===== src/rtl/mux_sel_arbiter.sv =====
// mux_sel_arbiter: round-robin owner of a shared 4x1 mux select.
// Ports: clk, reset (sync, active-high), req[3:0] -> grant[3:0], sel0, sel1, busy.
// Optional macro ARB_BURST_LIMIT_EN enables forced handover after MAX_BURST cycles.
module mux_sel_arbiter #(
  parameter int MAX_BURST = 4
) (
  input  logic       clk,
  input  logic       reset,
  input  logic [3:0] req,
  output logic [3:0] grant,
  output logic       sel0,
  output logic       sel1,
  output logic       busy
);

  if (MAX_BURST < 2 || MAX_BURST > 255) begin : g_bad_max_burst
    $error("MAX_BURST out of range 2..255");
  end

  typedef enum logic {
    IDLE,
    OWNED
  } state_t;

  state_t     state_q, state_d;
  logic [1:0] ptr_q, ptr_d;
  logic [3:0] grant_q, grant_d;
  logic [1:0] sel_q, sel_d;
  logic       busy_q, busy_d;

  logic [3:0] elig;
  logic       arb;
  logic       found;
  logic [1:0] win;
  logic [1:0] idx;

`ifdef ARB_BURST_LIMIT_EN
  localparam logic [7:0] BURST = 8'(MAX_BURST);
  logic [7:0] cnt_q, cnt_d;
  logic       others;
`endif

  // Owner index is always the registered select value.
  always_comb begin
    state_d = state_q;
    ptr_d   = ptr_q;
    grant_d = grant_q;
    sel_d   = sel_q;
    busy_d  = busy_q;
    elig    = req;
    arb     = 1'b0;
    found   = 1'b0;
    win     = ptr_q;
    idx     = '0;
`ifdef ARB_BURST_LIMIT_EN
    cnt_d   = cnt_q;
    others  = |(req & ~grant_q);
`endif

    unique case (state_q)
      IDLE: arb = 1'b1;
      OWNED: begin
        if (!req[sel_q]) begin
          arb = 1'b1;
`ifdef ARB_BURST_LIMIT_EN
        end else if (cnt_q == BURST && others) begin
          // Preempted owner still requests; keep it out of this round.
          arb  = 1'b1;
          elig = req & ~grant_q;
`endif
        end
      end
      default: arb = 1'b1;
    endcase

    for (int k = 0; k < 4; k++) begin
      idx = ptr_q + 2'(k);
      if (!found && elig[idx]) begin
        found = 1'b1;
        win   = idx;
      end
    end

    if (arb) begin
      if (found) begin
        state_d = OWNED;
        grant_d = 4'b0001 << win;
        sel_d   = win;
        ptr_d   = win + 2'd1;
        busy_d  = 1'b1;
`ifdef ARB_BURST_LIMIT_EN
        // The grant cycle itself counts as the first owned cycle.
        cnt_d   = 8'd1;
`endif
      end else begin
        // Select is left alone so the mux output stays quiet.
        state_d = IDLE;
        grant_d = '0;
        busy_d  = 1'b0;
`ifdef ARB_BURST_LIMIT_EN
        cnt_d   = '0;
`endif
      end
`ifdef ARB_BURST_LIMIT_EN
    end else if (state_q == OWNED && cnt_q != BURST) begin
      cnt_d = cnt_q + 8'd1;
`endif
    end
  end

  always_ff @(posedge clk) begin
    if (reset) begin
      state_q <= IDLE;
      ptr_q   <= '0;
      grant_q <= '0;
      sel_q   <= '0;
      busy_q  <= 1'b0;
`ifdef ARB_BURST_LIMIT_EN
      cnt_q   <= '0;
`endif
    end else begin
      state_q <= state_d;
      ptr_q   <= ptr_d;
      grant_q <= grant_d;
      sel_q   <= sel_d;
      busy_q  <= busy_d;
`ifdef ARB_BURST_LIMIT_EN
      cnt_q   <= cnt_d;
`endif
    end
  end

  assign grant = grant_q;
  assign sel0  = sel_q[0];
  assign sel1  = sel_q[1];
  assign busy  = busy_q;

endmodule

===== config.mk =====
export PLATFORM = ihp-sg13g2
export DESIGN_NAME = mux_sel_arbiter
export DESIGN_NICKNAME = d
export VERILOG_FILES = /design/src/rtl/mux_sel_arbiter.sv
export SDC_FILE = /design/constraint.sdc
export NUM_CORES = 1
export LEC_CHECK = 0
export BUFFER_PORTS_ARGS = -buffer_cell sg13g2_buf_2
export CORE_AREA = 24 24 87 90
export CTS_BUF_LIST = sg13g2_buf_4
export DETAILED_ROUTE_END_ITERATION = 10
export DIE_AREA = 0 0 111 114
export PLACE_DENSITY_LB_ADDON = 0.1
export SLEW_MARGIN = 40
export SYNTH_ARGS = -nofsm -noshare
export SYNTH_HDL_FRONTEND = slang
export SYNTH_SLANG_ARGS = --single-unit

===== constraint.sdc =====
create_clock -name clk -period 1.1 [get_ports clk]
set_clock_uncertainty 0.1 [all_clocks]
set_input_delay 0.165 -clock clk [delete_from_list [all_inputs] [get_ports clk]]
set_output_delay 0.165 -clock clk [all_outputs]
set_load 0.01 [all_outputs]

==> results of run 1 <==
## worst min path at each step
stage / to / start / cells after the start / slack (ps)
after floorplan: sel_q[0] / reset / 1 / 120
after global placement: grant[1] / grant[1] / 2 / 180
after detailed placement: grant[3] / grant[3] / 2 / 180
after CTS: sel_q[0] / reset / 2 / 30
after global routing: sel_q[0] / reset / 2 / 30
final: sel_q[0] / reset / 2 / 30
## metal layers
layer | track usage (%) | vias to the layer above | part of all wire (%)
Metal1 | - | 272 | -
Metal3 | 3.81 | 4 | 44
Metal4 | 0 | 0 | 0.80
Metal2 | 6.09 | 194 | 55
Metal5 | 0 | - | 0
## critical path: cells and delay by family (launching register included)
kind	cells	cell delay, ps
flip-flops	1	200
multiplexers	1	230
AND/OR/NAND/NOR	3	270
AO/OA/AOI/OAI	1	110
## cells by family (layout without fill, tap and decap cells)
family | Yosys count | after routing | synth area share (%)
muxes | 1 | 1 | 4.01
and+or+nand+nor | 32 | 32 | 30.7
xor gates and xnor gates | 1 | 1 | 1.53
AOI/OAI and AO/OA | 12 | 12 | 12.0
buffers and inverters | 4 | 30 | 4.58
other | 1 | 9 | 0.763
DFF | 9 | 9 | 46.4
## synthesized netlist by cell type, drive strengths merged
| cell | n | share of area (%) |
|---|---|---|
| a21oi | 3 | 2.9 |
| a221oi | 1 | 1.5 |
| and2 | 2 | 1.9 |
| buf | 2 | 3.4 |
| dfrbpq | 9 | 46 |
| inv | 2 | 1.1 |
| mux4 | 1 | 4.0 |
| nand2 | 9 | 8.0 |
| nand2b | 7 | 6.7 |
| nand3b | 2 | 2.7 |
| nand4 | 1 | 1.1 |
| nor2 | 3 | 2.3 |
| nor2b | 3 | 2.9 |
| nor3 | 1 | 0.95 |
| o21ai | 8 | 7.6 |
| or2 | 3 | 2.9 |
| or3 | 1 | 1.3 |
| tiehi | 1 | 0.76 |
| xnor2 | 1 | 1.5 |
## repair_timing
action                                  4_1_cts  5_1_grt
endpoints found under the setup margin        3        8
hold buffers                                  0        0
pin swaps                                     0        4
setup buffers                                 0        1
gates resized for setup                       1        4
## cell type report
class / count / area [um^2]
fill: 257 / 2550
timing repair buffer: 24 / 218
sequential: 9 / 445
clock inverter: 1 / 5.44
multi-input combinational: 46 / 461
tie: 9 / 65.3
inverter: 2 / 10.9
clock buffer: 3 / 43.5
## placed cells by master, fill, tap and decap left out
cell       n
dfrbpq_1   7
nor2b_1    3
and2_1     1
and2_2     1
nand2_1    6
buf_1      8
nor2_1     3
tiehi      9
or3_1      1
o21ai_1    8
mux4_1     1
buf_8      1
buf_2     15
nor3_1     1
nand4_1    1
or2_1      3
xnor2_1    1
nand3b_1   2
inv_1      3
a221oi_1   1
a21oi_1    3
nand2b_1   7
buf_4      3
dfrbpq_2   2
nand2_2    3
## state kept, by name, summed over array words and instances (netlist names)
signal and count:
grant 4, ptr_q 2, sel_q 2, busy 1
## power groups by stage
stage               clock (mW)  combinational (mW)  sequential, mW
CTS                      0.195               0.220           0.533
finish                   0.183               0.225           0.535
detailed placement           0               0.216           0.539
global placement             0               0.219           0.539
floorplan                    0               0.142           0.542
global route             0.208               0.253           0.542
## per-stage QoR
| step | TNS, ps | cells |
|---|---|---|
| final | 0 | 94 |
| after global placement | -34.9 | 89 |
| after detailed placement | -21.3 | 89 |
| after floorplan | 0 | 68 |
| after global routing | -15.9 | 94 |
| after CTS | 0 | 93 |
==> flow_summary.ini, run 1 <==
[run_status]
status = complete, no violations

[critical_path]
crit_arrival_ps = 970
crit_end = grant[0]
r2r-start = sel_q[0]
worstRegToRegCells = 5
setup.worst_path.start = sel_q[0]
reg2reg_slack_ps = 60
max_stage_delay_ps = 230
crit_chain = mux4_1 -> nand2_2 -> and2_2 -> nand2_2 -> o21ai_1
critical_path.slowest_cell = mux4_1
crit_required_ps = 1040
end_kind = register
path_max_fanout = 5
worst-setup-path-type = reg -> reg
worst_setup_path_start_kind = register
cp_common_cell = nand2_2
r2r-end = grant[0]

[layout]
drive_gt1_share_pct = 26.6
final_util_pct = 32.8
nNetsFinal = 101
area_delta_synth_final_pct = 31.3
antenna_cells = 0
design_area_um2 = 1250

[detailed_routing]
antenna_left = 0
drt-metal2-wl_um = 1030
routedWlPerCell_um = 20.0
via_per_inst = 5.00
route.metal3.wl_um = 838
vias = 470
first_pass_iters = 4
drt_drc_violations_left = 0
drt-total-wl_um = 1880
wl_metal4_um = 15
drtIter0Drc = 30

[place]
placed_area_um2 = 1170
gp_congestion = 0.491
port-buffer-count = 12
dp_slack_ps = -11.3
dp_hpwl_um = 1500

[power]
p_int_uw = 736
swShare_pct = 22.0
p_sw_uw = 208
clkPwrFrac_pct = 19.4
powerDensity_nw_per_um2 = 756
p_comb_share_pct = 23.8
pwr-share-seq_pct = 56.7
ir_drop_mv = 7.88
fin_total_pwr_uw = 944
power.leakage_nw = 165

[floorplanning]
die-area_um2 = 12700
die_h_um = 114
num_rows = 16
io_pins = 13
fp.dieW_um = 111
num_tap_cells = 0
coreArea_um2 = 3800
start_util_pct = 25.0

[timing]
fmax_ghz = 0.965
setup_viol_count_final = 0
relSlewSlack_pct = 95.4
fin_crit_ps = 1040
tightest_slew_ps = 115
holdWs_ps = 29.5
drv_fanout = 0
fin_crit_sh_pct = 94.2
slew_viol_final = 0
rsz0062_at_grt = true
hold_viol = 0
worst_slack_ps = 63.6

[logic_synthesis]
synth-seq-area-share_pct = 46.4
syn-instance-count = 60
netlist_area_um2 = 951
ys_types = 21
post_synth.cell_area_avg_um2 = 15.8
yosys_warnings = 1
ys_seq_elements = 9

[global_route]
grt_antenna_before_repair = 0
grt.overflow.total = 0
grt_pass1_vias = 508
grt_start_max_net_pins = 8
grt_pass1_wl_um = 3180
grt_usage_pct = 2.40

[clocking]
cts-htree-levels = 1
root_buffer = buf_4
clk_transition_reported_paths_ps = 40
cts-buffers-inserted = 3
cts_tree = built
cts_buffer_depth = 2
clock_sinks = 9
clock_latency_ps = 170

[flow_run]
cap_violations = 0

[hold_path]
hp-class = in -> reg
Note: power is estimated with default switching activity, not from simulation.
==> inputs of run 2 (changes only) <==
SETUP_SLACK_MARGIN = 0.2   (was not set)
==> run 2 against run 1 <==
  * Final cell count increased by 4.3%
  * Utilization increased by 0.52 points
  * Global-route usage decreased by 0.13 points
  * Register-to-register slack about the same
  * Die area unchanged
  * Critical path depth unchanged
  * Non-clock buffer count increased by 4
  * Combinational power increased by 4%
  * Maximum frequency decreased by 1.3%
  * Largest cell class unchanged
  * Largest power group unchanged
==> flow_summary.ini, run 2 (synthesis gave the netlist of run 1 again) <==
[floorplanning]
num_rows = 16
io_pins = 13
coreArea_um2 = 3800
die_h_um = 114
start_util_pct = 25.0
fp.dieW_um = 111
die-area_um2 = 12700
num_tap_cells = 0

[layout]
largest_register_ffs = 4
area_delta_synth_final_pct = 33.4
antenna_cells = 0
most-common-layout-cells = buf_2, buf_1, tiehi, o21ai_1
design_area_um2 = 1270
drive_gt1_share_pct = 25.5
nNetsFinal = 105

[critical_path]
worstRegToRegCells = 5
end_kind = register
crit_buf_inv = 0
critical_path.slowest_cell = mux4_1
worst-setup-path-type = reg -> reg
path_max_fanout = 7
worst_setup_path_start_kind = register
crit_required_ps = 1030
cp_common_cell = nand2_2
path_depth = 5
crit_arrival_ps = 980
max_stage_delay_ps = 240
crit_chain = mux4_1 -> nand2_2 -> and2_2 -> nand2_2 -> o21ai_1
cp_top_family = simple AND/OR/NAND/NOR gates

[timing]
fin_crit_sh_pct = 95.4
rsz0062_at_grt = true
holdWs_ps = 42.3
slew_viol_final = 0
setup-tns-final_ps = 0
worst_slack_ps = 50.4
setup_viol_count_final = 0
fin_crit_ps = 1050
relSlewSlack_pct = 95.2
tightest_slew_ps = 121
fmax_ghz = 0.953
drv_fanout = 0
hold_viol = 0

[global_route]
grt_usage_pct = 2.27
grt_pass1_vias = 495
grt_pass1_wl_um = 3070
grt_antenna_before_repair = 0
grt.overflow.total = 0
grt_start_max_net_pins = 8

[place]
dp_slack_ps = -38.2
gp_congestion = 0.463
placed_area_um2 = 1180
port-buffer-count = 12
dp_hpwl_um = 1570

[flow_run]
cap_violations = 0

[detailed_routing]
routedWlPerCell_um = 19.3
drtIter0Drc = 12
vias = 470
antenna_left = 0
drt-total-wl_um = 1890
drt_drc_violations_left = 0
first_pass_iters = 4
via_per_inst = 4.80

[hold_path]
hp-class = in -> reg
hold-path-cell-count = 2

[clocking]
clock_sinks = 9
cts-htree-levels = 1
clock_latency_ps = 160
cts_buffer_depth = 2
cts_tree = built
ctsHoldBuffers = 0
cts-buffers-inserted = 3
clk_transition_reported_paths_ps = 40
root_buffer = buf_4

[power]
power.leakage_nw = 157
ir_drop_mv = 6.79
fin_total_pwr_uw = 945
powerDensity_nw_per_um2 = 745

[run_status]
status = complete, no violations
## run 2: what timing repair did
| action | in CTS | in global routing |
|---|---|---|
| resized for setup | 4 | 1 |
| setup buffers | 4 | 0 |
| cloned | 0 | 0 |
| setup endpoints to repair | 8 | 8 |
| pin swaps | 2 | 2 |
## run 2: final timing paths
path | from | to | slack [ps]
hold / removal | reset | sel_q[0] | 40
hold reg to reg | grant[3] | grant[3] | 190
setup reg to reg | sel_q[0] | grant[3] | 50
setup / recovery | sel_q[0] | grant[3] | 50
## run 2: final cells by class
cell class / count / area (um^2)
tie: 9 / 65.3
fill: 282 / 2530
clock buffer: 3 / 43.5
inverter: 2 / 10.9
sequential: 9 / 445
timing repair buffer: 28 / 229
clock inverter: 1 / 5.44
multi-input combinational: 46 / 470
## run 2: stage by stage
| step | cells | util (%) |
|---|---|---|
| after CTS | 98 | 33.3 |
| after detailed placement | 90 | 30.9 |
| after global placement | 90 | 30.9 |
| after global routing | 98 | 33.3 |
| final | 98 | 33.3 |
| after floorplan | 68 | - |
## run 2: report_power, final
| part | switching [mW] | total, mW | internal, mW |
|---|---|---|---|
| clock network | 0.0740 | 0.177 | 0.103 |
| logic | 0.112 | 0.234 | 0.121 |
| registers | 0.0232 | 0.535 | 0.512 |
| total | 0.210 | 0.945 | 0.736 |
## run 2: per-layer routing
| layer | routed length (um) | up-vias | part of all wire, % | track usage, % |
|---|---|---|---|---|
| Metal3 | 882 | 2 | 47 | 3.72 |
| Metal4 | 6 | 0 | 0.32 | 0 |
| Metal5 | 0 | - | 0 | 0 |
| Metal2 | 1000 | 191 | 53 | 5.59 |
| Metal1 | - | 277 | - | - |
==> inputs of run 3 (changes only) <==
PLACE_DENSITY = 0.41   (was not set)
PLACE_DENSITY_LB_ADDON = not set   (was 0.1)
SLEW_MARGIN = not set   (was 40)
==> run 3 against run 2 <==
  * Final cell count shrank 2.0%
  * Register-to-register slack better by 20 ps
  * Final area is 1.1% higher
  * Clock-buffer cell count is the same
  * Wire length down 1.7%
  * Via count decreased by 1.9%
  * Critical path type unchanged
  * Critical endpoint is now sel_q[1]
==> flow_summary.ini, run 3 (synthesis gave the netlist of run 1 again) <==
[hold_path]
hp-class = in -> reg

[critical_path]
crit_chain = mux4_1 -> nand2_2 -> and2_2 -> buf_8 -> nor2b_2 -> nor3_2
critical_path.slowest_cell = mux4_1
crit_arrival_ps = 980
crit_required_ps = 1050
max_stage_delay_ps = 230
worst-setup-path-type = reg -> reg
end_kind = register
path_max_fanout = 5
worst_setup_path_start_kind = register

[detailed_routing]
highest_layer = Metal4
antenna_left = 0
wl_metal4_um = 35
drt-metal2-wl_um = 1000
drtIter0Drc = 15
vias = 461
routedWlPerCell_um = 19.4
drt-total-wl_um = 1860
first_pass_iters = 4
route.metal3.wl_um = 823
via_per_inst = 4.80
drt_drc_violations_left = 0

[clocking]
root_buffer = buf_4
cts_buffer_depth = 2
cts-buffers-inserted = 3
cts-htree-levels = 1
clock_latency_ps = 170
clock_sinks = 9
clk_transition_reported_paths_ps = 40
cts_tree = built
ctsHoldBuffers = 0

[global_route]
grt_usage_pct = 2.32
grt_start_max_net_pins = 8
grt.overflow.total = 0
grt_pass1_vias = 519
grt_pass1_wl_um = 3120
grt_antenna_before_repair = 0

[layout]
antenna_cells = 0
area_delta_synth_final_pct = 34.9
final_util_pct = 33.7
largest_register_ffs = 4
design_area_um2 = 1280
nNetsFinal = 103
most-common-layout-cells = buf_2, buf_1, tiehi, o21ai_1, nand2b_1
drive_gt1_share_pct = 30.2
final_common_cell = buf_2

[floorplanning]
die_h_um = 114
io_pins = 13
fp.dieW_um = 111
num_rows = 16
start_util_pct = 25.0
coreArea_um2 = 3800
die-area_um2 = 12700
num_tap_cells = 0

[timing]
fin_crit_ps = 1030
worst_slack_ps = 70.8
setup-tns-final_ps = 0
tightest_slew_ps = 110
drv_fanout = 0
hold_viol = 0
relSlewSlack_pct = 95.6
rsz0062_at_grt = true
setup_viol_count_final = 0
fin_crit_sh_pct = 93.6
fmax_ghz = 0.972
slew_viol_final = 0

[run_status]
status = complete, no violations

[place]
dp_hpwl_um = 1530
gp_congestion = 0.462
port-buffer-count = 12
dp_slack_ps = -34.3
placed_area_um2 = 1170

[power]
powerDensity_nw_per_um2 = 745
power.leakage_nw = 158
ir_drop_mv = 2.97

[flow_run]
cap_violations = 0
run 3: per-stage QoR:
stage	total power [mW]	cells	hold WS [ps]
6_report	0.955	96	57.2
5_1_grt	1.01	96	58.7
4_1_cts	0.959	95	50.9
3_5_place_dp	0.760	89	187
3_3_place_gp	0.764	89	177
2_1_floorplan	0.686	68	118
run 3: metal layers:
layer,up-vias,GRT usage (%)
Metal2,182,5.67
Metal5,-,0
Metal4,0,0
Metal3,5,3.84
Metal1,274,-
run 3: worst paths after layout:
check	from	endpoint	slack, ps	cells after the start
worst max-delay path	sel_q[0]	sel_q[1]	70	6
worst min-delay path	reset	sel_q[0]	60	2
worst max register to register	sel_q[0]	sel_q[1]	70	6
worst min register to register	grant[1]	grant[1]	190	2
run 3: repair_timing:
item	CTS	global route
setup buffers	2	1
setup endpoints to repair	8	8
gates resized for setup	5	3
pin swaps	7	5
cloned	0	0
run 3: final cells by class:
cell class	count	area, um^2
Clock inverter	1	5.44
Multi-Input combinational cell	46	483
Clock buffer	3	43.5
Fill cell	274	2520
Inverter	2	10.9
Tie cell	9	65.3
Sequential cell	9	446
Timing Repair Buffer	26	229
run 3: report_power, final:
group	switching, mW	internal, mW
Clock	0.0720	0.103
Sequential	0.0252	0.513
Combinational	0.113	0.129
run 3: critical path, delay by kind of cell, from the launching register on:
kind | cells | cell delay, ps
DFF | 1 | 200
buffers and inverters | 1 | 90
muxes | 1 | 230
and+or+nand+nor | 4 | 300
